<file path="config.mk">
export PLATFORM = ihp-sg13g2
export DESIGN_NAME = uart_prog_page_buf_flat
export DESIGN_NICKNAME = d
export VERILOG_FILES = /design/src/rtl/uart_prog_pkg.sv /design/src/rtl/uart_prog_page_buf_if.sv /design/src/rtl/prog_req_edge.sv /design/src/rtl/uart_prog_page_buf.sv /design/src/flat_wrapper.sv
export SDC_FILE = /design/constraint.sdc
export NUM_CORES = 2
export LEC_CHECK = 0
export BUFFER_PORTS_ARGS = -buffer_cell sg13g2_buf_2
export CORE_MARGIN = 25
export CORE_UTILIZATION = 41
export DETAILED_ROUTE_END_ITERATION = 10
export GPL_ROUTABILITY_DRIVEN = 0
export PLACE_DENSITY_LB_ADDON = 0.25
export SLEW_MARGIN = 25
export SYNTH_ARGS = -nofsm -noshare
export SYNTH_HDL_FRONTEND = slang
export SYNTH_SLANG_ARGS = --single-unit
</file>
<file path="constraint.sdc">
create_clock -name CLK -period 2.15 [get_ports CLK]
set_input_delay 0.215 -clock CLK [delete_from_list [all_inputs] [get_ports CLK]]
set_output_delay 0.215 -clock CLK [all_outputs]
set_load 0.01 [all_outputs]
</file>
<file path="src/rtl/uart_prog_pkg.sv">
// Shared definitions for the uart_prog page buffer: page geometry,
// programmer MODE encodings, FSM state codes and the debug view struct.
package uart_prog_pkg;

    // Page geometry; DEPTH must match the programmer's bytes per program op.
    localparam int DEPTH  = 256;
    localparam int ADDR_W = 8;

    // Programmer command encodings.
    localparam logic [2:0] MODE_IDLE       = 3'b000;
    localparam logic [2:0] MODE_READ       = 3'b010;
    localparam logic [2:0] MODE_ERASE_PROG = 3'b110;

    // Page buffer FSM states.
    localparam logic [1:0] ST_FILL    = 2'd0;
    localparam logic [1:0] ST_PAD     = 2'd1;
    localparam logic [1:0] ST_PROGRAM = 2'd2;
    localparam logic [1:0] ST_DONE    = 2'd3;

    // Observable internal state of the page buffer.
    typedef struct packed {
        logic [1:0]        state;
        logic [ADDR_W-1:0] wr_ptr;
        logic [ADDR_W-1:0] rd_ptr;
        logic [ADDR_W:0]   consumed;
    } dbg_t;

endpackage

</file>
<file path="src/rtl/uart_prog_page_buf_if.sv">
// Bus bundle between the UART side / programmer side and the page buffer.
//
// Handshake semantics:
//   RX_VALID is a one-cycle strobe; RX_DATA is valid in that same cycle and
//   there is no back-pressure (a byte arriving outside FILL is dropped and
//   flagged on OVERFLOW).
//   DATA2 always shows the byte at the read pointer. The programmer consumes
//   that byte by raising NEW_DATA2; only the rising edge (as seen at posedge
//   CLK) counts, so a request held high for several cycles advances once.
//   The following byte appears on DATA2 one cycle after the advance.
interface uart_prog_page_buf_if;
    import uart_prog_pkg::*;

    logic [7:0] RX_DATA;
    logic       RX_VALID;
    logic [7:0] DATA2;
    logic       NEW_DATA2;
    logic [2:0] MODE;
    logic       BUSY;
    logic       DONE;
    logic       OVERFLOW;
    dbg_t       DBG;

    // Driver side: UART receiver plus programmer.
    modport master (
        output RX_DATA, RX_VALID, NEW_DATA2,
        input  DATA2, MODE, BUSY, DONE, OVERFLOW, DBG
    );

    // Page buffer side.
    modport slave (
        input  RX_DATA, RX_VALID, NEW_DATA2,
        output DATA2, MODE, BUSY, DONE, OVERFLOW, DBG
    );

endinterface

</file>
<file path="src/rtl/prog_req_edge.sv">
// Request edge detector for the programmer's NEW_DATA2 line. The programmer
// runs on the same clock, so no extra synchroniser stage is inserted; the
// advance pulse is the raw request AND NOT its registered copy, which gives
// exactly one pulse per request regardless of how long it is held.
module prog_req_edge (
    input  logic clk_i,
    input  logic rst_n_i,
    input  logic req_i,
    output logic advance_o
);

    logic req_q;
    logic req_d;

    // Next value of the request history is simply the current request.
    always_comb begin
        req_d = req_i;
    end

    // Register the previous request level.
    always_ff @(posedge clk_i) begin
        if (!rst_n_i) begin
            req_q <= 1'b0;
        end else begin
            req_q <= req_d;
        end
    end

    assign advance_o = req_i & ~req_q;

endmodule

</file>
<file path="src/rtl/uart_prog_page_buf.sv">
// Page buffer between the UART receiver and the flash SPI programmer.
// Collects a page of bytes, pads it with PAD after an idle timeout, then
// commands Erase & Program and serves the bytes one per programmer request.
// A reset while programming returns to FILL; the programmer itself is not
// reset, so recovering from that case needs a reconfiguration.
module uart_prog_page_buf
    import uart_prog_pkg::*;
#(
    parameter int         TIMEOUT = 4_800_000,
    parameter logic [7:0] PAD     = 8'hFF
) (
    input logic                  CLK,
    input logic                  RST_N,
    uart_prog_page_buf_if.slave  bus
);

    localparam int IDLE_W = (TIMEOUT > 1) ? $clog2(TIMEOUT) : 1;

    logic [1:0]        state_q,    state_d;
    logic [ADDR_W-1:0] wr_ptr_q,   wr_ptr_d;
    logic [ADDR_W-1:0] rd_ptr_q,   rd_ptr_d;
    logic [ADDR_W:0]   consumed_q, consumed_d;
    logic [IDLE_W-1:0] idle_q,     idle_d;
    logic [2:0]        mode_q,     mode_d;
    logic              busy_q,     busy_d;
    logic              done_q,     done_d;
    logic              ovf_q,      ovf_d;

    // Page storage: one write port, asynchronous read. Never reset.
    logic [7:0]        mem_q [DEPTH];
    logic              wr_en;
    logic [7:0]        wr_data;
    logic              advance;

    prog_req_edge u_req_edge (
        .clk_i     (CLK),
        .rst_n_i   (RST_N),
        .req_i     (bus.NEW_DATA2),
        .advance_o (advance)
    );

    // FSM next state, pointer updates, write enable and sticky flags.
    always_comb begin
        state_d    = state_q;
        wr_ptr_d   = wr_ptr_q;
        rd_ptr_d   = rd_ptr_q;
        consumed_d = consumed_q;
        idle_d     = idle_q;
        ovf_d      = ovf_q;
        wr_en      = 1'b0;
        wr_data    = bus.RX_DATA;

        case (state_q)
            ST_FILL: begin
                if (bus.RX_VALID) begin
                    wr_en    = 1'b1;
                    wr_ptr_d = wr_ptr_q + 1'b1;
                    idle_d   = '0;
                    if (wr_ptr_q == ADDR_W'(DEPTH - 1)) begin
                        state_d = ST_PROGRAM;
                    end
                end else if (wr_ptr_q != '0) begin
                    // An empty page never times out, so it never programs.
                    if (idle_q == IDLE_W'(TIMEOUT - 1)) begin
                        state_d = ST_PAD;
                        idle_d  = '0;
                    end else begin
                        idle_d = idle_q + 1'b1;
                    end
                end
            end
            ST_PAD: begin
                wr_en    = 1'b1;
                wr_data  = PAD;
                wr_ptr_d = wr_ptr_q + 1'b1;
                if (wr_ptr_q == ADDR_W'(DEPTH - 1)) begin
                    state_d = ST_PROGRAM;
                end
            end
            ST_PROGRAM: begin
                if (advance) begin
                    rd_ptr_d   = rd_ptr_q + 1'b1;
                    consumed_d = consumed_q + 1'b1;
                    if (consumed_q == (ADDR_W + 1)'(DEPTH - 1)) begin
                        state_d = ST_DONE;
                    end
                end
            end
            ST_DONE: begin
                state_d = ST_DONE;
            end
            default: begin
                state_d = ST_FILL;
            end
        endcase

        // Bytes can only be accepted while filling; anything else is lost.
        if (bus.RX_VALID && (state_q != ST_FILL)) begin
            ovf_d = 1'b1;
        end
    end

    // Registered programmer-facing outputs follow the next state.
    always_comb begin
        mode_d = (state_d == ST_PROGRAM) ? MODE_ERASE_PROG : MODE_IDLE;
        busy_d = (state_d == ST_PROGRAM);
        done_d = done_q | (state_d == ST_DONE);
    end

    // State and control registers with synchronous active-low reset.
    always_ff @(posedge CLK) begin
        if (!RST_N) begin
            state_q    <= ST_FILL;
            wr_ptr_q   <= '0;
            rd_ptr_q   <= '0;
            consumed_q <= '0;
            idle_q     <= '0;
            mode_q     <= MODE_IDLE;
            busy_q     <= 1'b0;
            done_q     <= 1'b0;
            ovf_q      <= 1'b0;
        end else begin
            state_q    <= state_d;
            wr_ptr_q   <= wr_ptr_d;
            rd_ptr_q   <= rd_ptr_d;
            consumed_q <= consumed_d;
            idle_q     <= idle_d;
            mode_q     <= mode_d;
            busy_q     <= busy_d;
            done_q     <= done_d;
            ovf_q      <= ovf_d;
        end
    end

    // Page memory write port; contents survive reset.
    always_ff @(posedge CLK) begin
        if (wr_en) begin
            mem_q[wr_ptr_q] <= wr_data;
        end
    end

    assign bus.DATA2    = mem_q[rd_ptr_q];
    assign bus.MODE     = mode_q;
    assign bus.BUSY     = busy_q;
    assign bus.DONE     = done_q;
    assign bus.OVERFLOW = ovf_q;
    assign bus.DBG      = {state_q, wr_ptr_q, rd_ptr_q, consumed_q};

endmodule

</file>
<file path="src/flat_wrapper.sv">
// flat-port wrapper written by rule: the top's interface ports become plain ports
module uart_prog_page_buf_flat import uart_prog_pkg::*;
#(
    parameter int         TIMEOUT = 4_800_000,
    parameter logic [7:0] PAD     = 8'hFF
)
  (CLK, RST_N, bus_RX_DATA, bus_RX_VALID, bus_NEW_DATA2, bus_DATA2, bus_MODE, bus_BUSY, bus_DONE, bus_OVERFLOW, bus_DBG);
  uart_prog_page_buf_if bus_i ();
  input logic CLK;
  input logic RST_N;
  input wire logic [$bits(bus_i.RX_DATA)-1:0] bus_RX_DATA;
  input wire logic [$bits(bus_i.RX_VALID)-1:0] bus_RX_VALID;
  input wire logic [$bits(bus_i.NEW_DATA2)-1:0] bus_NEW_DATA2;
  output wire logic [$bits(bus_i.DATA2)-1:0] bus_DATA2;
  output wire logic [$bits(bus_i.MODE)-1:0] bus_MODE;
  output wire logic [$bits(bus_i.BUSY)-1:0] bus_BUSY;
  output wire logic [$bits(bus_i.DONE)-1:0] bus_DONE;
  output wire logic [$bits(bus_i.OVERFLOW)-1:0] bus_OVERFLOW;
  output wire logic [$bits(bus_i.DBG)-1:0] bus_DBG;
  assign bus_i.RX_DATA = bus_RX_DATA;
  assign bus_i.RX_VALID = bus_RX_VALID;
  assign bus_i.NEW_DATA2 = bus_NEW_DATA2;
  assign bus_DATA2 = bus_i.DATA2;
  assign bus_MODE = bus_i.MODE;
  assign bus_BUSY = bus_i.BUSY;
  assign bus_DONE = bus_i.DONE;
  assign bus_OVERFLOW = bus_i.OVERFLOW;
  assign bus_DBG = bus_i.DBG;
  uart_prog_page_buf #(.TIMEOUT(TIMEOUT), .PAD(PAD)) u_core (.CLK(CLK), .RST_N(RST_N), .bus(bus_i));
endmodule
</file>
<file path="ihp-sg13g2_excerpts/config.mk">
# From ihp-sg13g2/config.mk (excerpt)
# A value set with ?= is a default, which the design's own settings replace.
export DONT_USE_CELLS += \
sg13g2_lgcp_1 \
sg13g2_sighold \
sg13g2_slgcp_1 \
sg13g2_dfrbp_2
export CORE_MARGIN ?= 17.5
export PLACE_DENSITY ?= 0.65
export MIN_ROUTING_LAYER    ?= Metal2
export MAX_ROUTING_LAYER    ?= Metal5
</file>
<file path="ihp-sg13g2_excerpts/tech.lef">
# From ihp-sg13g2/lef/sg13g2_tech.lef (excerpt)
LAYER Metal2
  TYPE ROUTING ;
  DIRECTION VERTICAL ;
  PITCH 0.48 ;
  WIDTH 0.20 ;
END Metal2
LAYER Metal3
  TYPE ROUTING ;
  DIRECTION HORIZONTAL ;
  PITCH 0.42 ;
  WIDTH 0.20 ;
END Metal3
LAYER Metal4
  TYPE ROUTING ;
  DIRECTION VERTICAL ;
  PITCH 0.48 ;
  WIDTH 0.20 ;
END Metal4
LAYER Metal5
  TYPE ROUTING ;
  DIRECTION HORIZONTAL ;
  PITCH 0.42 ;
  WIDTH 0.20 ;
END Metal5
# From ihp-sg13g2/lef/sg13g2_stdcell.lef (excerpt)
SITE CoreSite
  CLASS CORE ;
  SIZE 0.48 BY 3.78 ;
END CoreSite
</file>
<file path="ihp-sg13g2_excerpts/setRC.tcl">
# From ihp-sg13g2/setRC.tcl (excerpt)
# Resistance in kohm and capacitance in pF, per um of wire. Final timing uses extracted values instead.
set_layer_rc -layer Metal2 -resistance 2.53519E-03 -capacitance 1.69121E-04
set_layer_rc -layer Metal3 -resistance 1.54329E-03 -capacitance 1.82832E-04
set_layer_rc -layer Metal4 -resistance 6.31424E-04 -capacitance 1.66454E-04
set_layer_rc -layer Metal5 -resistance 6.84051E-04 -capacitance 8.57431E-05
set_wire_rc -signal -resistance 2.07259E-03 -capacitance 1.73072E-04
set_wire_rc -clock -resistance 2.48603E-03 -capacitance 1.44812E-04
</file>
<file path="ihp-sg13g2_excerpts/cells.lib">
/* An excerpt, not the whole library; the values are those that the flow read. Cells: for some kinds
   of gate, the type with the most total area after synthesis. It also covers part of the worst
   setup path after synthesis. Some of that path's arcs have their delay table, with only the index
   points near the path's slews and loads. Of an arc's conditions, only those that set its delay on
   the path are kept. Everything else is left out. */
/* ihp-sg13g2/lib/sg13g2_stdcell_typ_1p20V_25C.lib */
library (sg13g2_stdcell_typ_1p20V_25C) {
  delay_model : table_lookup;
  capacitive_load_unit (1,pf);
  leakage_power_unit : "1pW";
  time_unit : "1ns";
  voltage_unit : "1V";
  input_threshold_pct_fall : 50;
  input_threshold_pct_rise : 50;
  nom_temperature : 25;
  nom_voltage : 1.2;
  output_threshold_pct_fall : 50;
  output_threshold_pct_rise : 50;
  slew_lower_threshold_pct_fall : 20;
  slew_lower_threshold_pct_rise : 20;
  slew_upper_threshold_pct_fall : 80;
  slew_upper_threshold_pct_rise : 80;
  operating_conditions (sg13g2_stdcell_typ_1p20V_25C) {
    process : 1;
    temperature : 25;
    voltage : 1.2;
  }
  lu_table_template (TIMING_DELAY_7x7ds1) {
    variable_1 : input_net_transition;
    variable_2 : total_output_net_capacitance;
  }
  cell (sg13g2_a221oi_1) {
    area : 14.5152;
    pin (Y) {
      direction : "output";
      function : "!((A1*A2)+(B1*B2)+C1)";
      timing () {
        related_pin : "A2";
        timing_sense : negative_unate;
        timing_type : combinational;
        when : "(A1 * B1 * !B2 * !C1)";
        cell_rise (TIMING_DELAY_7x7ds1) {
          index_1 ("0.0186, 0.0966, 0.174");
          index_2 ("0.001, 0.0234, 0.039");
          values ( \
            "0.118621, 0.318279, 0.455509", \
            "0.148888, 0.349803, 0.48724", \
            "0.16945, 0.373222, 0.510878" \
          );
        }
      }
    }
    pin (A1) {
      direction : "input";
      capacitance : 0.00296655;
    }
    pin (A2) {
      direction : "input";
      capacitance : 0.00300247;
    }
    pin (B1) {
      direction : "input";
      capacitance : 0.00292453;
    }
    pin (B2) {
      direction : "input";
      capacitance : 0.00302059;
    }
    pin (C1) {
      direction : "input";
      capacitance : 0.0028559;
    }
  }
  cell (sg13g2_dfrbpq_1) {
    area : 48.9888;
    cell_leakage_power : 510.516;
    pin (Q) {
      direction : "output";
      function : "IQ";
      timing () {
        related_pin : "CLK";
        timing_sense : non_unate;
        timing_type : rising_edge;
        cell_rise (TIMING_DELAY_7x7ds1) {
          index_1 ("0.0186, 0.0966");
          index_2 ("0.001, 0.0234");
          values ( \
            "0.156312, 0.221556", \
            "0.193883, 0.259702" \
          );
        }
      }
    }
    pin (CLK) {
      direction : "input";
      capacitance : 0.00276968;
    }
    pin (D) {
      direction : "input";
      capacitance : 0.00141962;
    }
    pin (RESET_B) {
      direction : "input";
      capacitance : 0.00508666;
    }
    ff (IQ,IQN) {
      clear : "RESET_B'";
      clocked_on : "CLK";
      next_state : "D";
    }
  }
  cell (sg13g2_mux4_1) {
    area : 38.1024;
    cell_leakage_power : 464.975;
    pin (X) {
      direction : "output";
      function : "(A0*(!S0*!S1))+(A1*(S0*!S1))+(A2*(!S0*S1))+(A3*(S0*S1))";
      timing () {
        related_pin : "A3";
        timing_sense : positive_unate;
        timing_type : combinational;
        cell_fall (TIMING_DELAY_7x7ds1) {
          index_1 ("0.0186, 0.0966");
          index_2 ("0.001, 0.0234");
          values ( \
            "0.171646, 0.252591", \
            "0.202228, 0.283032" \
          );
        }
      }
    }
    pin (A0) {
      direction : "input";
      capacitance : 0.0027824;
    }
    pin (A1) {
      direction : "input";
      capacitance : 0.00275974;
    }
    pin (A2) {
      direction : "input";
      capacitance : 0.00278105;
    }
    pin (A3) {
      direction : "input";
      capacitance : 0.00284281;
    }
    pin (S0) {
      direction : "input";
      capacitance : 0.00824878;
    }
    pin (S1) {
      direction : "input";
      capacitance : 0.00501805;
    }
  }
  cell (sg13g2_nand2_1) {
    area : 7.2576;
    cell_leakage_power : 81.2456;
    pin (Y) {
      direction : "output";
      function : "!(A*B)";
    }
    pin (A) {
      direction : "input";
      capacitance : 0.00288593;
    }
    pin (B) {
      direction : "input";
      capacitance : 0.00297812;
    }
  }
  cell (sg13g2_o21ai_1) {
    area : 9.072;
    cell_leakage_power : 126.64;
    pin (Y) {
      direction : "output";
      function : "!((A1+A2)*B1)";
      timing () {
        related_pin : "A2";
        timing_sense : negative_unate;
        timing_type : combinational;
        cell_fall (TIMING_DELAY_7x7ds1) {
          index_1 ("0.0186, 0.0966, 0.174");
          index_2 ("0.001, 0.0234");
          values ( \
            "0.0393224, 0.133673", \
            "0.0625656, 0.168741", \
            "0.0752713, 0.197652" \
          );
        }
      }
    }
    pin (A1) {
      direction : "input";
      capacitance : 0.00337155;
    }
    pin (A2) {
      direction : "input";
      capacitance : 0.0033406;
    }
    pin (B1) {
      direction : "input";
      capacitance : 0.00320963;
    }
  }
  cell (sg13g2_or3_1) {
    area : 12.7008;
    pin (X) {
      direction : "output";
      function : "(A+B+C)";
      timing () {
        related_pin : "B";
        timing_sense : positive_unate;
        timing_type : combinational;
        cell_fall (TIMING_DELAY_7x7ds1) {
          index_1 ("0.0186, 0.0966");
          index_2 ("0.001, 0.0234, 0.039");
          values ( \
            "0.128107, 0.203094, 0.240933", \
            "0.156272, 0.231527, 0.269774" \
          );
        }
      }
    }
    pin (A) {
      direction : "input";
      capacitance : 0.00259423;
    }
    pin (B) {
      direction : "input";
      capacitance : 0.00252763;
    }
    pin (C) {
      direction : "input";
      capacitance : 0.00240308;
    }
  }
}
</file>
Word level (Yosys, flattened, before mapping)
Memory sizes are Yosys's and may differ from the RTL's. A register that Yosys moved wholly into a read port is not among the register bits.
Index checks and enable logic that the tools add are counted.
- register bits after elaboration: 57
- bits in writable memories: 2048
- output and inout port bits: 41
- logic and storage cells: 56
- memories: 1
- add/sub/neg operators: 4
- eq/ne operators: 9
- multiplexer cells: 20
- bitwise gates (word level): 3
- reductions and logical operators: 9
- memory list (memory ; words ; width ; rd ports ; clocked after Yosys merged registers in ; wr ports ; line ; RTL):
    u_core.mem_q ; 256 ; 8 ; 1 ; 1 ; 1 ; uart_prog_page_buf.sv:30 ; logic [7:0] mem_q [DEPTH];
- operators with widths (operator ; count):
    23-bit 2-to-1 mux ; 3
    8-bit 2-to-1 mux ; 4
    23-bit by 1-bit adder with 23-bit output, second input constant ; 1
    23-bit == test, second input constant ; 1
    8-bit by 1-bit adder with 8-bit output, second input constant ; 2
    8-bit one-hot mux with 2 select lines ; 1
    2-bit 2-to-1 mux ; 6
    9-bit by 1-bit adder with 9-bit output, second input constant ; 1
    9-bit by 8-bit == test with 1-bit output, second input constant ; 1
    2-bit == test, second input constant ; 4
    8-bit == test, second input constant ; 1
    2-bit one-hot mux with 4 select lines ; 1
    8-bit nonzero test ; 1
    2-bit AND reduction ; 3
    2-bit nonzero test ; 3
    1-bit 2-to-1 mux ; 3
    3-bit 2-to-1 mux ; 1
    2-bit by 1-bit == test with 1-bit output, second input constant ; 1
    2-bit logical NOT ; 1
    2-bit inequality test, second input constant ; 1
    1-bit one-hot mux with 2 select lines ; 1
    1-bit bitwise AND ; 1
    1-bit logical AND ; 1
    1-bit inverter ; 1
    1-bit bitwise OR ; 1

Logic depth before layout (Yosys ltp)
- depth in word-level cells: 7
- gate-level depth with buffers: 14
- mapped depth without buffers: 7

Cells and area by module
From an unflattened synthesis, not the netlist that was laid out.
- cells, all modules: 9144
- area, all modules: 181998.9 µm²
- by module, submodules not included (module ; instances ; cells each ; area each (µm²)):
    uart_prog_page_buf ; 1 ; 9140 ; 181920.9
    prog_req_edge ; 1 ; 4 ; 78.0

Worst setup path before layout
Ideal clock, no wire load.
- kind: register to output
- from: reg (tool-made name)
- to: out bus_DATA2[2]
- data arrival time: 1.515 ns
- data required time: 1.935 ns
- path slack: 0.420 ns
- cell stages (with the launch flop): 10
- path through: dfrbpq_1 buf_4 buf_2 buf_4 buf_4 mux4_1 mux4_1 a221oi_1 o21ai_1 or3_1
- RTL lines (what ; line ; RTL):
    to (decl) ; flat_wrapper.sv:14 ; output wire logic [$bits(bus_i.DATA2)-1:0] bus_DATA2;

Use of the excerpt's cells after synthesis
- instances and area (library cell ; count ; total area (µm²)):
    dfrbpq_1 ; 2110 ; 103366.4
    mux4_1 ; 588 ; 22404.2
    o21ai_1 ; 2004 ; 18180.3
    nand2_1 ; 2255 ; 16365.9
    a221oi_1 ; 20 ; 290.3
    or3_1 ; 4 ; 50.8
    types not in the excerpt (30) ; 1827 ; 19626.9
    all cells ; 8808 ; 180284.7

Worst setup path after synthesis, arc by arc
Ideal clock, no wire load.
- kind: register to output
- clock arrival at the launching flip-flop: 0.0000 ns
- arc by arc (library cell ; arc ; edges ; input transition (ns) ; fanout ; output load (pF) ; cell delay (ns) ; output arrival (ns)):
    dfrbpq_1 ; CLK to Q ; rise to rise ; 0.0000 ; 1 ; 0.0039 ; 0.1557 ; 0.1557
    buf_4 ; A to X ; rise to rise ; 0.0281 ; 5 ; 0.0230 ; 0.0939 ; 0.2496
    buf_2 ; A to X ; rise to rise ; 0.0403 ; 7 ; 0.0319 ; 0.1140 ; 0.3635
    buf_4 ; A to X ; rise to rise ; 0.0754 ; 8 ; 0.0596 ; 0.1496 ; 0.5132
    buf_4 ; A to X ; rise to rise ; 0.0759 ; 10 ; 0.0983 ; 0.1813 ; 0.6945
    mux4_1 ; S0 to X ; rise to fall ; 0.1120 ; 1 ; 0.0028 ; 0.2460 ; 0.9404
    mux4_1 ; A3 to X ; fall to fall ; 0.0384 ; 1 ; 0.0030 ; 0.1865 ; 1.1269
    a221oi_1 ; A2 to Y ; fall to rise ; 0.0385 ; 1 ; 0.0035 ; 0.1489 ; 1.2758
    o21ai_1 ; A2 to Y ; rise to fall ; 0.1160 ; 1 ; 0.0025 ; 0.0731 ; 1.3489
    or3_1 ; B to X ; fall to fall ; 0.0407 ; 1 ; 0.0100 ; 0.1662 ; 1.5151
- data arrival time: 1.5151 ns
- data required time: 1.9350 ns
- path slack: 0.4199 ns

==> flow_metrics.tcl <==
set metrics [dict create \
    rsz0062_at_grt "true" \
    port_buffers 51 \
    path_max_fanout 8 \
    outcome "complete, but fails checks" \
    htree_levels 6 \
    timing.final.crit_share 1.44 \
    fp.dieH_um 713 \
    detail_route.wl_per_cell_um 34.3 \
    violations "max-fanout violations, negative setup slack" \
    cts_inserted_buffers 345 \
    ys_warn_count 1 \
    clkTransAtPathRegs_ns 0.02 \
    critPathSlowestCell "nand4_1" \
    max-vdd-ir-drop_mv 66.9 \
    layout.nets 11932 \
    setup_violations 8 \
    taps 0 \
    rows 175 \
    fin_ws_ns -0.935 \
    max_slew.worst_pin.slew_ns 0.797 \
    fin_util 0.502 \
    endpoint_kind "output port" \
    clock_skew_ns 0.0223 \
    core_area_mm2 0.438 \
    cp_cell_sequence "buf_2 > buf_8 > buf_16 > buf_8 > buf_8 > buf_2 > mux4_1 > mux4_1 > a22oi_1 > a21o_2 > nand4_1 > buf_2" \
    grt_use_total 0.100 \
    maxCapViolations 0 \
    drc 0 \
    avgSynthCellArea_um2 20.5 \
    pin_count 53 \
    worst-path-buf-inv 7 \
    critical-path-top-delay-family "buffers and inverters" \
    wl_metal2_um 207000 \
    cts_root_buf "buf_16" \
    slew_headroom 0.682 \
    cts_tree "done" \
    fmax_mhz 324 \
    dp_cells 11531 \
    start_util 0.411 \
    netlist_area_mm2 0.180 \
    place_ws_ns -0.949 \
    routed_via_density 6.06 \
    grt_start_max_net_pins 17 \
    die_w_um 713 \
    drtIter0Drc 3808 \
    layout_commonest_cell "nand2_1" \
    drive_gt1_frac 0.103 \
    final_cell_mix "2,251 x nand2_1, 2,110 x tiehi, 2,108 x dfrbpq_1" \
    p_leak_nw 15100 \
    area.growth.synth_to_final_pct 22.0 \
    cp-start-kind "register" \
    syn-instance-count 8808 \
    synthTopCellsByArea "dfrbpq_1 57%, mux4_1 12%, o21ai_1 10%, nand2_1 9.1%, buf_4 3.5%" \
    hold_violations 0 \
    overflow 0 \
    grt_pass1_vias 73658 \
    die-area_mm2 0.509 \
    ant_nets 0 \
    antenna_found_initial 4 \
    fin_cells 11945 \
    hpwl_um 318000 \
    crit_required_ns 1.93 \
    cp.arrival_ns 2.87 \
    via_count 72371 \
    grt_pass1_wl_um 592000 \
    wirelength_um 410000 \
    drv_slew 0 \
    slowest_delay_ns 0.55 \
    cts_sinks 2110 \
    min_period_ns 3.09 \
    wl_metal4_um 14000 \
    metal3_length_um 188000 \
    ys_ff_latch 2110 \
    dr.pass1.iters 5 \
    insertion_delay_ns 0.47 \
    yosysSeqAreaShare 0.573 \
    ys_types 36 \
    synth.top_cell.area_share 0.573 \
    power_density_mw_per_mm2 424 \
    drv_fanout 1 \
    clock_tree.buffer_depth 4 \
    crit_type "reg2out" \
    hold_path_class "in2reg" \
    synth_top_area_cell "dfrbpq_1" \
]
-- final cells by class --
cell class / count / area (um2)
clock inverters: 2 / 10.9
fillers: 23889 / 218000
clock buffers: 369 / 16700
diodes: 1 / 5.44
multi-input cells: 5611 / 64900
repair buffers: 1721 / 19500
tie cells: 2111 / 15300
flip-flops and latches: 2110 / 103000
inverters: 20 / 111
-- worst paths after layout --
check,depth (start not counted),endpoint,slack (ns),start
setup / recovery,12,bus_DATA2[3],-0.94,register
hold / removal,4,u_core.mem_q[143][5]$_DFFE_PP_,0.17,bus_RX_DATA[5]
setup reg to reg,9,u_core.idle_q[21]$_SDFFE_PN0P_,0.24,u_core.wr_ptr_q[0]$_SDFFE_PN0P_
hold reg to reg,2,u_core.mem_q[186][1]$_DFFE_PP_,0.28,u_core.mem_q[186][1]$_DFFE_PP_
-- power breakdown --
part / switching (mW) / internal [mW] / total (mW)
combinational: 1.44 / 0.589 / 2.03
clock: 12.5 / 25.0 / 37.5
sequential: 0.120 / 53.6 / 53.7
-- cell usage after synthesis --
cell / instances
buf_1: 294
o21ai_1: 2004
inv_1: 20
and4_2: 1
nor2_1: 195
dfrbpq_1: 2110
mux4_1: 588
nand2_1: 2255
xnor2_1: 28
or2_1: 13
or3_1: 4
mux2_1: 63
and2_1: 60
a22oi_1: 35
buf_2: 293
and4_1: 4
tiehi: 1
buf_4: 439
buf_8: 39
nand2b_1: 51
a21o_1: 11
nand3_1: 39
or4_1: 2
nor4_2: 1
and3_1: 4
tielo: 1
a21oi_1: 127
a221oi_1: 20
xor2_1: 13
nor2_2: 1
nor4_1: 15
nand4_1: 22
nand3b_1: 6
a21oi_2: 1
nor2b_1: 22
nor3_1: 26
-- stage by stage --
step | hold slack, ns | setup TNS (ns) | instance area [um2] | power (mW)
floorplan | 0.260 | 0 | 196000 | 55.2
global placement | 0.270 | -4.52 | 201000 | 56.1
detailed placement | 0.275 | -5.70 | 201000 | 56.1
CTS | 0.00984 | -8.12 | 219000 | 93.3
global route | 0.0390 | -9.17 | 220000 | 95.0
finish | 0.165 | -6.31 | 220000 | 93.3
-- metal layers --
metal   share of wire  up-vias  global-route usage
Metal2           0.51    34057               0.233
Metal4          0.034       32             0.00345
Metal1              -    36824                   -
Metal3           0.46     1458               0.169
Metal5        0.00057        -                   0
-- state kept, by name (all words and copies together), names as in the netlist, named ones only --
name,count
u_core.mem_q,2048
u_core.idle_q,23
u_core.consumed_q,9
u_core.rd_ptr_q,8
u_core.wr_ptr_q,8
u_core.state_q,2
u_core.bus.DONE,1
u_core.bus.MODE,1
u_core.bus.OVERFLOW,1
u_core.u_req_edge.req_q,1
-- cells by family (layout without fill, tap and decap cells) --
family,Yosys count,in the layout,synth area share
xor+xnor,41,41,0.00330
mux,651,651,0.131
buf+inv,1085,2112,0.0676
simple gates,2721,2721,0.113
flops,2110,2110,0.573
other cells,2,2112,0.0000805
compound gates,2198,2198,0.112
-- what timing repair did --
item / 4_1_cts / 5_1_grt
resized for setup: 140 / 64
setup endpoints to repair: 8 / 68
endpoints found under the hold margin: 23 / 0
pin swaps: 26 / 30
setup buffers: 35 / 13
hold buffers: 5 / 0
-- tightest hold or removal path, cell delays in order --
cell and delay (ns):
buf_2 0.05, nor2_1 0.05, buf_8 0.13, o21ai_1 0.10
No activity file was read; power rests on OpenSTA's default activity.
